File: src/rtl/microseq_pkg.sv
// Shared types for the microprogrammed sequencer: microword opcodes, FSM states,
// field-layout helpers and a default-width microword struct.
package microseq_pkg;

  localparam int OP_W = 3;

  localparam int DEF_UADDR_W = 8;
  localparam int DEF_OPC_W   = 8;
  localparam int DEF_CTRL_W  = 29;
  localparam int DEF_COND_W  = 4;
  localparam int DEF_CSEL_W  = $clog2(DEF_COND_W);

  typedef enum logic [OP_W-1:0] {
    OP_SEQ      = 3'd0,
    OP_JMP      = 3'd1,
    OP_BRT      = 3'd2,
    OP_BRF      = 3'd3,
    OP_CALL     = 3'd4,
    OP_RET      = 3'd5,
    OP_DISPATCH = 3'd6,
    OP_HALT     = 3'd7
  } uop_e;

  typedef enum logic [1:0] {
    ST_RUN    = 2'd0,
    ST_HALTED = 2'd1,
    ST_FAULT  = 2'd2
  } state_e;

  // Field offsets, LSB first: ctrl | op | csel | target
  function automatic int op_lsb(int ctrl_w);
    return ctrl_w;
  endfunction

  function automatic int csel_lsb(int ctrl_w);
    return ctrl_w + OP_W;
  endfunction

  function automatic int target_lsb(int ctrl_w, int csel_w);
    return ctrl_w + OP_W + csel_w;
  endfunction

  function automatic int uword_width(int ctrl_w, int csel_w, int uaddr_w);
    return ctrl_w + OP_W + csel_w + uaddr_w;
  endfunction

  typedef struct packed {
    logic [DEF_UADDR_W-1:0] target;
    logic [DEF_CSEL_W-1:0]  csel;
    uop_e                   op;
    logic [DEF_CTRL_W-1:0]  ctrl;
  } uword_t;

endpackage

File: src/rtl/microseq_if.sv
// Sequencer bus: instruction handshake, control-store and map-ROM ports, and
// datapath-facing outputs. master = sequencer, slave = surrounding system.
interface microseq_if
  import microseq_pkg::*;
#(
  parameter int UADDR_W = 8,
  parameter int OPC_W   = 8,
  parameter int CTRL_W  = 29,
  parameter int COND_W  = 4,
  parameter int UW_W    = uword_width(CTRL_W, $clog2(COND_W), UADDR_W)
);
  logic [OPC_W-1:0]   instr;
  logic               instr_valid;
  logic               instr_ready;
  logic [COND_W-1:0]  cond_in;
  logic               stall;
  logic [UADDR_W-1:0] ustore_addr;
  logic [UW_W-1:0]    ustore_data;
  logic [OPC_W-1:0]   map_addr;
  logic [UADDR_W-1:0] map_data;
  logic [CTRL_W-1:0]  ctrl_signals;
  logic [OPC_W-1:0]   ir;
  logic               eoi;
  logic               halted;
  logic               fault;

  modport master (
    input  instr, instr_valid, cond_in, stall, ustore_data, map_data,
    output instr_ready, ustore_addr, map_addr, ctrl_signals, ir, eoi, halted, fault
  );

  modport slave (
    output instr, instr_valid, cond_in, stall, ustore_data, map_data,
    input  instr_ready, ustore_addr, map_addr, ctrl_signals, ir, eoi, halted, fault
  );
endinterface

File: src/rtl/microseq_stack.sv
// Microsubroutine return stack: small LIFO with combinational top-of-stack so
// a RET can redirect the sequencer in a single cycle.
module microseq_stack #(
  parameter int DEPTH = 4,
  parameter int WIDTH = 8
) (
  input  logic             clk,
  input  logic             rst_n,
  input  logic             push,
  input  logic             pop,
  input  logic [WIDTH-1:0] push_data,
  output logic [WIDTH-1:0] top,
  output logic             full,
  output logic             empty
);
  localparam int PTR_W = $clog2(DEPTH) + 1;
  localparam int IDX_W = (DEPTH > 1) ? $clog2(DEPTH) : 1;

  logic [PTR_W-1:0] ptr_reg;
  logic [WIDTH-1:0] mem [DEPTH];
  logic [IDX_W-1:0] wr_idx;
  logic [IDX_W-1:0] rd_idx;

  assign wr_idx = ptr_reg[IDX_W-1:0];
  assign rd_idx = IDX_W'(ptr_reg - 1'b1);
  assign full   = (ptr_reg == PTR_W'(DEPTH));
  assign empty  = (ptr_reg == '0);
  assign top    = mem[rd_idx];

  // Entries need no reset: the pointer alone defines what is valid
  always_ff @(posedge clk) begin
    if (push && !full) begin
      mem[wr_idx] <= push_data;
    end
  end

  always_ff @(posedge clk or negedge rst_n) begin
    if (!rst_n) begin
      ptr_reg <= '0;
    end else if (push && !full) begin
      ptr_reg <= ptr_reg + 1'b1;
    end else if (pop && !empty) begin
      ptr_reg <= ptr_reg - 1'b1;
    end
  end
endmodule

File: src/rtl/microseq_ctrl.sv
// Microprogrammed sequencer: next-address selection, RUN/HALTED/FAULT FSM,
// opcode dispatch handshake and datapath control gating.
module microseq_ctrl
  import microseq_pkg::*;
#(
  parameter int                 UADDR_W     = 8,
  parameter int                 OPC_W       = 8,
  parameter int                 CTRL_W      = 29,
  parameter int                 COND_W      = 4,
  parameter int                 STACK_DEPTH = 4,
  parameter logic [UADDR_W-1:0] RESET_ADDR  = '0
) (
  input  logic     clk,
  input  logic     rst_n,
  microseq_if.master bus
);
  localparam int CSEL_W   = $clog2(COND_W);
  localparam int OP_LSB   = op_lsb(CTRL_W);
  localparam int CSEL_LSB = csel_lsb(CTRL_W);
  localparam int TGT_LSB  = target_lsb(CTRL_W, CSEL_W);

  logic [UADDR_W-1:0] upc_reg;
  logic [OPC_W-1:0]   ir_reg;
  state_e             state_reg;

  logic [CTRL_W-1:0]  uw_ctrl;
  uop_e               uw_op;
  logic [CSEL_W-1:0]  uw_csel;
  logic [UADDR_W-1:0] uw_target;
  logic [UADDR_W-1:0] upc_inc;
  logic               cond_bit;
  logic               run;
  logic               active;
  logic               ctrl_en;
  logic               dispatch_fire;
  logic               stk_push;
  logic               stk_pop;
  logic               stk_full;
  logic               stk_empty;
  logic [UADDR_W-1:0] stk_top;

  assign uw_ctrl   = bus.ustore_data[CTRL_W-1:0];
  assign uw_op     = uop_e'(bus.ustore_data[OP_LSB +: OP_W]);
  assign uw_csel   = bus.ustore_data[CSEL_LSB +: CSEL_W];
  assign uw_target = bus.ustore_data[TGT_LSB +: UADDR_W];
  assign upc_inc   = upc_reg + 1'b1;
  assign cond_bit  = bus.cond_in[uw_csel];

  assign run    = (state_reg == ST_RUN);
  assign active = run && !bus.stall;

  // Gated by rst_n so that nothing leaks out while reset is held
  assign bus.instr_ready = rst_n && active && (uw_op == OP_DISPATCH);
  assign dispatch_fire   = bus.instr_valid && bus.instr_ready;
  assign ctrl_en         = rst_n && active && !((uw_op == OP_DISPATCH) && !bus.instr_valid);

  assign bus.ustore_addr  = upc_reg;
  assign bus.map_addr     = bus.instr;
  assign bus.ctrl_signals = ctrl_en ? uw_ctrl : '0;
  assign bus.ir           = ir_reg;
  assign bus.eoi          = dispatch_fire;
  assign bus.halted       = (state_reg == ST_HALTED);
  assign bus.fault        = (state_reg == ST_FAULT);

  assign stk_push = active && (uw_op == OP_CALL) && !stk_full;
  assign stk_pop  = active && (uw_op == OP_RET) && !stk_empty;

  microseq_stack #(
    .DEPTH (STACK_DEPTH),
    .WIDTH (UADDR_W)
  ) u_stack (
    .clk       (clk),
    .rst_n     (rst_n),
    .push      (stk_push),
    .pop       (stk_pop),
    .push_data (upc_inc),
    .top       (stk_top),
    .full      (stk_full),
    .empty     (stk_empty)
  );

  always_ff @(posedge clk or negedge rst_n) begin
    if (!rst_n) begin
      upc_reg   <= RESET_ADDR;
      ir_reg    <= '0;
      state_reg <= ST_RUN;
    end else if (active) begin
      unique case (uw_op)
        OP_SEQ:  upc_reg <= upc_inc;
        OP_JMP:  upc_reg <= uw_target;
        OP_BRT:  upc_reg <= cond_bit ? uw_target : upc_inc;
        OP_BRF:  upc_reg <= cond_bit ? upc_inc : uw_target;
        OP_CALL: begin
          if (stk_full) state_reg <= ST_FAULT;
          else          upc_reg   <= uw_target;
        end
        OP_RET: begin
          if (stk_empty) state_reg <= ST_FAULT;
          else           upc_reg   <= stk_top;
        end
        OP_DISPATCH: begin
          if (bus.instr_valid) begin
            ir_reg  <= bus.instr;
            upc_reg <= bus.map_data;
          end
        end
        OP_HALT: state_reg <= ST_HALTED;
        default: upc_reg <= upc_inc;
      endcase
    end
  end
endmodule

File: src/flat_wrapper.sv
// flat-port wrapper written by rule: the top's interface ports become plain ports
module microseq_ctrl_flat import microseq_pkg::*;
#(
  parameter int                 UADDR_W     = 8,
  parameter int                 OPC_W       = 8,
  parameter int                 CTRL_W      = 29,
  parameter int                 COND_W      = 4,
  parameter int                 STACK_DEPTH = 4,
  parameter logic [UADDR_W-1:0] RESET_ADDR  = '0
)
  (clk, rst_n, bus_instr, bus_instr_valid, bus_cond_in, bus_stall, bus_ustore_data, bus_map_data, bus_instr_ready, bus_ustore_addr, bus_map_addr, bus_ctrl_signals, bus_ir, bus_eoi, bus_halted, bus_fault);
  microseq_if #(.UADDR_W(UADDR_W), .OPC_W(OPC_W), .CTRL_W(CTRL_W), .COND_W(COND_W)) bus_i ();
  input  logic clk;
  input  logic rst_n;
  input wire logic [$bits(bus_i.instr)-1:0] bus_instr;
  input wire logic [$bits(bus_i.instr_valid)-1:0] bus_instr_valid;
  input wire logic [$bits(bus_i.cond_in)-1:0] bus_cond_in;
  input wire logic [$bits(bus_i.stall)-1:0] bus_stall;
  input wire logic [$bits(bus_i.ustore_data)-1:0] bus_ustore_data;
  input wire logic [$bits(bus_i.map_data)-1:0] bus_map_data;
  output wire logic [$bits(bus_i.instr_ready)-1:0] bus_instr_ready;
  output wire logic [$bits(bus_i.ustore_addr)-1:0] bus_ustore_addr;
  output wire logic [$bits(bus_i.map_addr)-1:0] bus_map_addr;
  output wire logic [$bits(bus_i.ctrl_signals)-1:0] bus_ctrl_signals;
  output wire logic [$bits(bus_i.ir)-1:0] bus_ir;
  output wire logic [$bits(bus_i.eoi)-1:0] bus_eoi;
  output wire logic [$bits(bus_i.halted)-1:0] bus_halted;
  output wire logic [$bits(bus_i.fault)-1:0] bus_fault;
  assign bus_i.instr = bus_instr;
  assign bus_i.instr_valid = bus_instr_valid;
  assign bus_i.cond_in = bus_cond_in;
  assign bus_i.stall = bus_stall;
  assign bus_i.ustore_data = bus_ustore_data;
  assign bus_i.map_data = bus_map_data;
  assign bus_instr_ready = bus_i.instr_ready;
  assign bus_ustore_addr = bus_i.ustore_addr;
  assign bus_map_addr = bus_i.map_addr;
  assign bus_ctrl_signals = bus_i.ctrl_signals;
  assign bus_ir = bus_i.ir;
  assign bus_eoi = bus_i.eoi;
  assign bus_halted = bus_i.halted;
  assign bus_fault = bus_i.fault;
  microseq_ctrl #(.UADDR_W(UADDR_W), .OPC_W(OPC_W), .CTRL_W(CTRL_W), .COND_W(COND_W), .STACK_DEPTH(STACK_DEPTH), .RESET_ADDR(RESET_ADDR)) u_core (.clk(clk), .rst_n(rst_n), .bus(bus_i));
endmodule
File: config.mk
export PLATFORM = ihp-sg13g2
export DESIGN_NAME = microseq_ctrl_flat
export DESIGN_NICKNAME = d
export VERILOG_FILES = /design/src/rtl/microseq_pkg.sv /design/src/rtl/microseq_if.sv /design/src/rtl/microseq_stack.sv /design/src/rtl/microseq_ctrl.sv /design/src/flat_wrapper.sv
export SDC_FILE = /design/constraint.sdc
export NUM_CORES = 1
export LEC_CHECK = 0
export BUFFER_PORTS_ARGS = -buffer_cell sg13g2_buf_2
export CAP_MARGIN = 20
export CORE_UTILIZATION = 55
export CTS_CLUSTER_DIAMETER = 200
export CTS_CLUSTER_SIZE = 4
export DETAILED_ROUTE_END_ITERATION = 7
export PLACE_DENSITY_LB_ADDON = 0.08
export REMOVE_ABC_BUFFERS = 1
export SYNTH_ARGS = -nofsm -noshare
export SYNTH_HDL_FRONTEND = slang
export SYNTH_SLANG_ARGS = --single-unit
File: constraint.sdc
create_clock -name clk -period 3.6 [get_ports clk]
set_input_delay 0.18 -clock clk [delete_from_list [all_inputs] [get_ports clk]]
set_output_delay 0.18 -clock clk [all_outputs]
set_load 0.02 [all_outputs]
After elaboration in Yosys (flattened, before gate mapping) --
Memory sizes are Yosys's and may differ from the RTL's. Cells that the tools add are included.
Storage, ports and cells: register bits 21, bits in writable memories 32, input port bits 66, output and inout bits 57, word-level logic and storage cells 66, memories 1
Cells by class: add/subtract/negate cells 3, order comparisons 1, equality and inequality tests 15, multiplexer cells 16, reductions and logical operators 26
Memory list:
- u_core.u_stack.mem | depth 4, width 8, read ports 1, clocked after memory_dff 0, wr ports 1, RTL line microseq_stack.sv:20 | logic [WIDTH-1:0] mem [DEPTH];
Operators by type and width (count):
- 8-bit one-hot mux with 7 select lines | 1
- 8-bit two-way mux | 5
- 29-bit two-way mux | 1
- 3-bit equality test, second input constant | 5
- 1-bit logical AND | 12
- 8-bit by 1-bit adder with 8-bit output, second input constant | 1
- 7-bit nonzero test | 1
- 3-bit by 2-bit equality test with 1-bit output, second input constant | 2
- 3-bit zero test | 2
- 3-bit two-way mux | 2
- 2-bit != test, second input constant | 3
- 2-bit one-hot mux with 3 select lines | 1
- 1-bit zero test | 5
- 5-bit AND reduction | 1
- 2-bit two-way mux | 2
- 2-bit by 1-bit != test with 1-bit output, second input constant | 2
- 4-bit AND reduction | 1
- 3-bit by 1-bit adder with 3-bit output, second input constant | 1
- 3-bit by 1-bit equality test with 1-bit output, second input constant | 1
- 2-bit by 3-bit less-than comparator with 1-bit output, second input constant | 1
- 1-bit two-way mux | 3
- 3-bit AND reduction | 1
- 3-bit nonzero test | 1
- 3-bit by 1-bit subtractor with 3-bit output, second input constant | 1
- other kinds (5) | 5

Longest topological paths before layout --
Gate-level depths: netlist of run 1.
depth in word-level cells 7, gate-level depth with buffers 9, mapped depth without buffers 6

Hierarchy --
A second synthesis of run 1 with hierarchy kept.
Unflattened totals: cell total of the unflattened synthesis 317, area total of the unflattened synthesis 5816.6 um2
By module, submodules not included:
- microseq_stack | times used 1, cells an instance 106, area an instance 2944.8 um2, sequential area each 1714.6 um2
- microseq_ctrl | times used 1, cells an instance 211, area an instance 2871.8 um2, sequential area each 881.8 um2

Worst setup path before layout of run 1 --
No wires, ideal clock.
path type register to register, start point reg u_core.upc_reg[0] (netlist: u_core.bus.ustore_addr[0]), end point reg u_core.upc_reg[7] (netlist: u_core.bus.ustore_addr[7]), arrival 1.108 ns, required time 3.472 ns, slack 2.364 ns, cell stages (with the launch flop) 9, cells stage by stage dfrbpq_1 -> buf_8 -> and4_1 -> buf_8 -> nand4_1 -> xor2_1 -> o21ai_1 -> a21oi_1 -> o21ai_1
On the way: longest elaborated chain between the ends 3, elaborated cells on any way between the ends 4, those cells by class add/sub (1); mux (3)
RTL lines:
- start: declaration | RTL line microseq_ctrl.sv:22 | logic [UADDR_W-1:0] upc_reg;
- start signal: assignment | RTL line microseq_ctrl.sv:89 | OP_SEQ: upc_reg <= upc_inc;
- start signal: assignment | RTL line microseq_ctrl.sv:90 | OP_JMP: upc_reg <= uw_target;
- start signal: assignment | RTL line microseq_ctrl.sv:91 | OP_BRT: upc_reg <= cond_bit ? uw_target : upc_inc;
- 8-bit by 1-bit adder with 8-bit output * | RTL line microseq_ctrl.sv:46 | assign upc_inc = upc_reg + 1'b1;
- 8-bit two-way mux (on tied branches) | RTL line microseq_ctrl.sv:92, microseq_ctrl.sv:91
- 8-bit one-hot mux with 7 select lines * | RTL line microseq_ctrl.sv:88 | unique case (uw_op)
Every way passes the cells marked *; elsewhere a longest branch is shown, timed or not. A chain may end at the register's enable or synchronous reset.

Worst setup path after layout of run 1 --
start point reg u_core.state_reg[1], end point mem u_core.u_stack.mem[1][4]
On the way: longest elaborated chain between the ends 7
RTL lines:
- start: declaration | RTL line microseq_ctrl.sv:24 | state_e state_reg;
- start signal: assignment | RTL line microseq_ctrl.sv:86 | state_reg <= ST_RUN;
- start signal: assignment | RTL line microseq_ctrl.sv:94 | if (stk_full) state_reg <= ST_FAULT;
- start signal: assignment | RTL line microseq_ctrl.sv:98 | if (stk_empty) state_reg <= ST_FAULT;
- 2-bit zero test | RTL line microseq_ctrl.sv:49 | assign run = (state_reg == ST_RUN);
- 1-bit logical AND | RTL line microseq_ctrl.sv:50 | assign active = run && !bus.stall;
- 1-bit logical AND (2 in a row) | RTL line microseq_ctrl.sv:65 | assign stk_push = active && (uw_op == OP_CALL) && !stk_full;
- 1-bit logical AND | RTL line microseq_stack.sv:32 | if (push && !full) begin
- 1-bit two-way mux | RTL line microseq_stack.sv:32
- 1-bit two-way mux (not written as such) | RTL line microseq_stack.sv:33 | mem[wr_idx] <= push_data;
- end: declaration | RTL line microseq_stack.sv:20
Every way passes these cells.

==> results of run 1 <==
-- critical path: cells and delay by family (launching register included) --
kind	cells	cell delay, ns
buffers and inverters	1	0.27
AO/OA/AOI/OAI	1	0.07
flip-flops	1	0.23
AND/OR/NAND/NOR	4	1.01
-- worst max-delay path by stage --
stage | from | to | slack, ns | cells after the start
finish | u_core.state_reg[1] | u_core.u_stack.mem[1][4] | 1.91 | 6
global placement | bus_ustore_data[30] | bus_ctrl_signals[0] | 1.98 | 10
global route | u_core.state_reg[1] | bus_ctrl_signals[0] | 1.73 | 7
floorplan | u_core.state_reg[1] | u_core.u_stack.mem[3][0] | 2.24 | 4
CTS | u_core.state_reg[1] | bus_ctrl_signals[4] | 1.90 | 7
detailed placement | bus_stall | u_core.u_stack.mem[1][4] | 1.93 | 7
-- cell families (layout without fill, tap and decap cells) --
group,after synthesis,after routing
xor+xnor,9,9
compound gates,76,76
mux,21,21
flops,53,53
simple gates,119,119
buf+inv,38,166
other cells,1,32
-- through the flow --
stage                     instance area (µm²)  cells
after floorplan                          5330    317
after global placement                   6610    464
after detailed placement                 6610    464
after CTS                                6760    476
after global routing                     6760    476
final                                    6760    476
-- synth_stat cells, drive strengths merged --
master | n | share of area
and2 | 30 | 0.050
nand2b | 9 | 0.015
nor4 | 2 | 0.0080
nor2 | 28 | 0.037
tiehi | 1 | 0.0013
nor2b | 6 | 0.011
a21o | 2 | 0.0047
inv | 7 | 0.0070
nand4 | 1 | 0.0020
xnor2 | 3 | 0.0080
nand2 | 30 | 0.041
nand3 | 4 | 0.0067
nand3b | 1 | 0.0023
o21ai | 36 | 0.060
or3 | 1 | 0.0023
mux4 | 9 | 0.063
or2 | 2 | 0.0033
a22oi | 11 | 0.022
dfrbpq | 53 | 0.48
and4 | 1 | 0.0027
a221oi | 2 | 0.0054
xor2 | 6 | 0.016
mux2 | 12 | 0.040
nor3 | 4 | 0.0094
a21oi | 25 | 0.042
buf | 31 | 0.060
-- power by group --
part           internal [mW]  total [mW]  switching, mW
clock                 0.0949       0.221          0.126
sequential              1.03        1.11         0.0801
combinational          0.219       0.463          0.245
-- routing by layer --
| metal | wire length [µm] | share of wire | up-vias | GRT usage |
|---|---|---|---|---|
| Metal5 | 45 | 0.0036 | - | 0 |
| Metal4 | 495 | 0.039 | 3 | 0.00339 |
| Metal3 | 6020 | 0.48 | 72 | 0.156 |
| Metal2 | 6010 | 0.48 | 1236 | 0.228 |
| Metal1 | - | - | 1413 | - |
-- cell usage in the layout (no fill, tap or decap), types with 2 or more instances in the layout --
master    count
buf_2       122
dfrbpq_1     53
o21ai_1      36
tiehi        32
and2_1       30
nand2_1      28
nor2_1       28
a21oi_1      25
buf_1        25
mux2_1       12
a22oi_1      11
inv_1        10
nand2b_1      9
mux4_1        9
buf_4         9
xor2_1        6
nor2b_1       5
nand3_1       4
xnor2_1       3
nor3_2        2
nand2_2       2
nor3_1        2
a21o_1        2
or2_1         2
nor4_2        2
a221oi_1      2
-- area by class of cell --
class	count	area [µm²]
flip-flops and latches	53	2600
fillers	447	2580
multi-input cells	225	2460
repair buffers	147	1290
tie cells	32	232
clock buffers	9	131
inverters	7	38.1
clock inverters	3	16.3
==> impl_metrics.yaml, run 1 <==
status:
  outcome: "completed"
drt:
  wl_per_cell_um: 26.4
  drcViolationCount: 0
  first_pass_iters: 4
  first_iter_violations: 272
  routed_wirelength_um: 12600
  viasPerCell: 5.72
  via_count: 2724
  ant_nets: 0
sta:
  slew_violations: 0
  hold-worst-slack_ns: 0.153
  tightest_slew_ns: 0.481
  max_slew_margin: 0.808
  min_period_ns: 1.69
  layout_setup_ws_ns: 1.91
  drv_fanout: 0
  fin_crit_sh: 0.470
  timing.fmax_ghz: 0.590
  skew_ns: 0.00315
  hold_violations: 0
  rsz0062_at_grt: "no"
  setup_viol: 0
  fin_setup_tns_ns: 0
synthesis:
  muxShareOfSynthArea: 0.103
  synth_area_um2: 5430
  synthCells: 317
  yosys_warnings: 1
  synth_xor_area_frac: 0.0241
  synth_compound_area_frac: 0.134
  seq_area_frac_synth: 0.479
  synth.lib_cells_used.distinct: 32
  synth_comb_area_leader: "simple AND/OR/NAND/NOR gates"
  syn_area_per_cell_um2: 17.1
  yosys.area_share.simple: 0.192
  synth_seq_cells: 53
placement:
  place_hpwl_um: 10400
  dp_slack_ns: 1.93
  place_congestion: 0.486
  port_buffers: 122
cells_and_area:
  fin_util: 0.723
  antenna_cells: 0
  final_nets: 541
  area_delta_synth_final_pct: 24.6
  layout-drive-gt1-share: 0.290
  largest_reg_flops: 32
critical_path:
  path_class: "reg -> reg"
  crit_required_ns: 3.70
  slowest_stage: "nor4_2"
  cpPeakStageDelay_ns: 0.48
  rr_worst_depth: 6
  critPathArrivalTime_ns: 1.79
  r2r_start: "u_core.state_reg[1]"
  critPathLaunchType: "flop"
  rrSetupSlack_ns: 1.91
  crit_path_end_kind: "flop"
  cp_max_fo: 8
  path_cells: "nor3_2, nand3b_1, nor4_2, buf_1, nor2_1, a21oi_1"
  reg2reg_to: "u_core.u_stack.mem[1][4]"
die:
  rows: 25
  die_area_um2: 18000
  core_um2: 9340
  tap_cells: 0
  fp.dieH_um: 134
  boundaryPins: 123
  die_w_um: 134
  start_util: 0.581
grt:
  grt.overflow.total: 0
  grt_max_degree: 9
  antenna_found_initial: 0
  grt_pass1_vias: 2784
  grt_pass1_wl_um: 18900
  grt_use_total: 0.0948
hold_path:
  hp-start: "bus_instr[1]"
  whs_endpoint: "u_core.bus.ir[1]"
  hold_class: "in -> reg"
  whs_path_depth: 2
clock_tree:
  cts-root-buf: "buf_4"
  ctsHtreeMaxLevel: 3
  postCtsSetupRepairBufs: 0
  ctsLongestPathBuffers: 2
  clock_latency_ns: 0.23
  cts_buffers: 9
  cts.sinks: 53
  cts_tree: "done"
  clk_pin_slew_ns: 0.05
  cts_hold_buffers: 0
  cts-resized-gates: 0
pwr:
  power.density_nw_per_um2: 266
  power_mw: 1.80
  p_leak_nw: 198
  ir_worst_vdd_mv: 3.61
run:
  cap_violations: 0
Power figures use the tool's default switching activity.
==> run 2, diff against run 1 <==
Settings changed: CORE_UTILIZATION 55 to 51.
Clock period 3.6 ns to 1.6 ns, I/O delays scaled along.
==> run 2 against run 1 <==
Worst hold slack got worse by 0.10 ns. Clock skew rose by 0.0030 ns. Critical path depth unchanged. Count of clock-buffer cells in the layout unchanged. Total power increased by 130%. Routed wire length grew 3.3%. Utilization shrank 4.3 points. Critical endpoint is now u_core.u_stack.mem[0][5]. Largest cell class unchanged. Largest power group unchanged. Highest routed layer is now Metal4.
==> impl_metrics.yaml, run 2 (synthesis gave the netlist of run 1 again) <==
status:
  outcome: "completed"
die:
  die_area_um2: 19100
  start_util: 0.537
  fp.dieH_um: 138
  core_um2: 10100
  die_w_um: 138
  boundaryPins: 123
  tap_cells: 0
  rows: 26
drt:
  viasPerCell: 5.57
  drcViolationCount: 0
  first_iter_violations: 161
  wl_per_cell_um: 26.8
  routed_wirelength_um: 13000
  via_count: 2695
  first_pass_iters: 4
  ant_nets: 0
critical_path:
  path_class: "reg -> reg"
  cp_max_fo: 6
  critPathArrivalTime_ns: 1.54
  crit_path_end_kind: "flop"
  startpoint: "u_core.state_reg[1]"
  crit_required_ns: 1.69
  critPathLaunchType: "flop"
  r2r_start: "u_core.state_reg[1]"
  rrSetupSlack_ns: 0.15
clock_tree:
  cts_tree: "done"
  clk_pin_slew_ns: 0.05
  cts_buffers: 9
  clock_latency_ns: 0.23
  cts-root-buf: "buf_4"
  ctsLongestPathBuffers: 2
  cts_hold_buffers: 0
  cts.sinks: 53
  ctsHtreeMaxLevel: 3
placement:
  place_hpwl_um: 10700
  port_buffers: 122
  place_congestion: 0.635
grt:
  grt_use_metal4: 0
  use_metal2: 0.207
  busiest_layer: "Metal2"
  grt.overflow.total: 0
  grt_pass1_vias: 2764
  grt_util_metal3: 0.165
  grt_use_total: 0.0921
  grt_pass1_wl_um: 19800
  antenna_found_initial: 0
  grt_max_degree: 9
sta:
  fin_setup_tns_ns: 0
  fin_crit_sh: 0.908
  timing.fmax_ghz: 0.688
  skew_ns: 0.00616
  drv_fanout: 0
  hold_violations: 0
  tightest_slew_ns: 0.432
  min_period_ns: 1.45
  max_slew_margin: 0.828
  slew_violations: 0
  rsz0062_at_grt: "no"
  setup_viol: 0
pwr:
  ir_worst_vdd_mv: 8.66
  p_sw_frac: 0.253
  internal_power_mw: 3.03
  power.density_nw_per_um2: 591
  p_clk_frac: 0.123
  seqPwrFrac: 0.617
  p_leak_nw: 235
  comb_power_share: 0.260
  p_switching_mw: 1.03
cells_and_area:
  layout-drive-gt1-share: 0.300
  antenna_cells: 0
  nFillCells: 532
  fin_util: 0.681
  final_common_cell: "buf_2"
  layout_common_cells: "buf_2 (124), dfrbpq_1 (53), o21ai_1 (36)"
  final_nets: 549
  area_delta_synth_final_pct: 26.7
  largest_reg_flops: 32
hold_path:
  hp-start: "bus_instr[7]"
  hold_class: "in -> reg"
run:
  cap_violations: 0
run 2: worst paths after layout:
kind / end / cells after the start
max: u_core.u_stack.mem[0][5] / 6
min: u_core.bus.ir[7] / 2
max reg2reg: u_core.u_stack.mem[0][5] / 6
min reg2reg: u_core.u_stack.mem[2][7] / 2
max in group asynchronous: u_core.bus.ir[2] / 4
min in group asynchronous: u_core.bus.ir[6] / 2
run 2: what timing repair did:
| item | CTS | global route |
|---|---|---|
| resized for setup | 0 | 1 |
| endpoints found under the setup margin | 0 | 20 |
| setup buffers | 0 | 3 |
| hold endpoints to repair | 0 | 0 |
run 2: power groups by stage:
stage / Sequential [mW] / Combinational, mW / Clock [mW]
final: 2.51 / 1.06 / 0.498
after global routing: 2.54 / 1.16 / 0.557
after CTS: 2.51 / 1.06 / 0.518
after detailed placement: 2.54 / 1.05 / 0
after global placement: 2.52 / 1.04 / 0
after floorplan: 2.60 / 0.559 / 0
run 2: critical path: stages, from the launching register on:
cell      delay, ns
dfrbpq_1       0.22
nor3_2         0.12
nand3b_1       0.27
or2_1          0.19
or3_1          0.24
buf_1          0.16
o21ai_1        0.12
run 2: per-stage QoR:
stage / hold WS, ns / total power, mW / area (µm²) / instances / worst slack (ns)
2_1_floorplan: 0.160 / 3.16 / 5330 / 317 / 0.236
3_3_place_gp: 0.273 / 3.56 / 6680 / 469 / 0.178
3_5_place_dp: 0.279 / 3.59 / 6680 / 469 / 0.139
4_1_cts: 0.0323 / 4.08 / 6820 / 481 / 0.107
5_1_grt: 0.0249 / 4.25 / 6870 / 484 / 0.0445
6_report: 0.0494 / 4.06 / 6870 / 484 / 0.147
run 2: metal layers:
metal	vias to the layer above	wire length (µm)	part of all wire
Metal2	1225	5970	0.46
Metal1	1426	-	-
Metal3	44	6720	0.52
Metal4	0	296	0.023
Metal5	-	0	0
run 2: area by class of cell:
| type | count | area [µm²] | share of cell area |
|---|---|---|---|
| Tie cell | 32 | 232 | 0.0338 |
| Inverter | 7 | 38.1 | 0.00554 |
| Clock inverter | 3 | 16.3 | 0.00238 |
| Timing Repair Buffer | 155 | 1400 | 0.203 |
| Clock buffer | 9 | 131 | 0.0190 |
| Multi-Input combinational cell | 225 | 2460 | 0.358 |
| Sequential cell | 53 | 2600 | 0.378 |
==> run 3, diff against run 2 <==
Settings changed: CORE_UTILIZATION 51 to 52, CTS_BUF_LIST set to sg13g2_buf_8.
==> run 3 against run 2 <==
Utilization is 1.8 points higher. Highest routed layer unchanged. Critical path depth stayed put. Clock skew is 0.0036 ns lower.
==> impl_metrics.yaml, run 3 (synthesis gave the netlist of run 1 again) <==
critical_path:
  path_cells: "nor3_2, nand2_1, nor2_1, buf_1, and2_1, buf_2"
  path_class: "reg -> out"
  crit_required_ns: 1.52
  rr_worst_depth: 7
  cp_top_family: "simple AND/OR/NAND/NOR gates"
  crit_path_end_kind: "output port"
  critPathArrivalTime_ns: 1.34
  critPathBufInv: 2
  reg2reg_to: "u_core.u_stack.mem[1][5]"
  r2r_start: "u_core.state_reg[1]"
  cpPeakStageDelay_ns: 0.34
  rrSetupSlack_ns: 0.19
  slowest_stage: "nor2_1"
  critPathLaunchType: "flop"
  cp_max_fo: 6
pwr:
  power.density_nw_per_um2: 621
  ir_worst_vdd_mv: 4.83
  p_leak_nw: 231
hold_path:
  hp-start: "bus_instr[2]"
  hold_class: "in -> reg"
  whs_path_depth: 2
  whs_endpoint: "u_core.bus.ir[2]"
sta:
  slew_violations: 0
  rsz0062_at_grt: "no"
  setup_viol: 0
  fin_setup_tns_ns: 0
  max_slew_margin: 0.830
  drv_fanout: 0
  skew_ns: 0.00258
  hold_violations: 0
  min_period_ns: 1.42
  fin_crit_sh: 0.888
  tightest_slew_ns: 0.427
  timing.fmax_ghz: 0.704
drt:
  ant_nets: 0
  drt-metal2-wl_um: 6380
  top_layer: "Metal4"
  wl_per_cell_um: 26.9
  via_count: 2726
  wl_metal3_um: 6480
  first_iter_violations: 164
  metal4_length_um: 168
  routed_wirelength_um: 13000
  first_pass_iters: 4
  viasPerCell: 5.62
  drcViolationCount: 0
die:
  rows: 26
  die_w_um: 137
  boundaryPins: 123
  tap_cells: 0
  start_util: 0.542
  fp.dieH_um: 137
  die_area_um2: 18800
  core_um2: 10000
clock_tree:
  cts_tree: "done"
  postCtsSetupRepairBufs: 0
  clk_pin_slew_ns: 0.03
  cts.sinks: 53
  ctsLongestPathBuffers: 2
  cts-root-buf: "buf_8"
  ctsHtreeMaxLevel: 3
  clock_latency_ns: 0.17
  cts_hold_buffers: 0
  cts_buffers: 9
  cts-resized-gates: 0
cells_and_area:
  antenna_cells: 0
  final_common_cell: "buf_2"
  nFillCells: 496
  fin_util: 0.699
  area_delta_synth_final_pct: 28.8
  layout_common_cells: "buf_2 (127), dfrbpq_1 (53), o21ai_1 (36)"
  stdcell_count: 485
  largest_reg_flops: 32
  layout-drive-gt1-share: 0.305
  final_nets: 550
grt:
  grt_pass1_vias: 2819
  grt_max_degree: 9
  antenna_found_initial: 0
  grt.overflow.total: 0
  grt_pass1_wl_um: 20000
  grt_use_total: 0.0943
placement:
  dp_cells: 473
  place_hpwl_um: 10800
  port_buffers: 122
  place_congestion: 0.614
run:
  cap_violations: 0
status:
  outcome: "completed"
run 3: cell types whose count changed in the layout (fill, tap and decap cells not counted), sizes merged:
cell	change
buf	+1
run 3: how the worst max path moves through the flow:
stage / end / start / slack, ns / depth (start not counted)
2_1_floorplan: u_core.u_stack.mem[3][0] / u_core.state_reg[1] / 0.24 / 4
3_3_place_gp: u_core.u_stack.mem[0][1] / u_core.state_reg[1] / 0.27 / 7
3_5_place_dp: u_core.u_stack.mem[1][5] / u_core.state_reg[1] / 0.22 / 7
4_1_cts: bus_ctrl_signals[20] / u_core.state_reg[1] / 0.16 / 6
5_1_grt: bus_ctrl_signals[11] / u_core.state_reg[1] / 0.05 / 6
6_report: bus_ctrl_signals[4] / u_core.state_reg[1] / 0.18 / 6
run 3: routing by layer:
| metal | up-vias | global-route usage |
|---|---|---|
| Metal4 | 0 | 0.00171 |
| Metal1 | 1432 | - |
| Metal5 | - | 0 |
| Metal2 | 1258 | 0.219 |
| Metal3 | 36 | 0.163 |
run 3: through the flow:
stage | hold WS [ns] | instance area (µm²) | worst slack, ns | total power [mW]
6_report | 0.110 | 6990 | 0.180 | 4.34
3_3_place_gp | 0.273 | 6760 | 0.274 | 3.58
2_1_floorplan | 0.160 | 5330 | 0.236 | 3.16
3_5_place_dp | 0.278 | 6760 | 0.217 | 3.61
4_1_cts | 0.102 | 6990 | 0.161 | 4.35
5_1_grt | 0.0992 | 6990 | 0.0521 | 4.52
run 3: final cells by class:
cell class                      instances  area, µm²  share of cell area
Clock buffer                            9        212              0.0304
Clock inverter                          3       16.3             0.00234
Inverter                                7       38.1             0.00545
Multi-Input combinational cell        225       2460               0.352
Sequential cell                        53       2600               0.371
Tie cell                               32        232              0.0332
Timing Repair Buffer                  156       1440               0.205
run 3: where the power goes:
part | switching [mW] | total (mW) | internal, mW
clock network | 0.322 | 0.743 | 0.420
registers | 0.188 | 2.52 | 2.33
logic | 0.572 | 1.08 | 0.508
total | 1.08 | 4.34 | 3.26
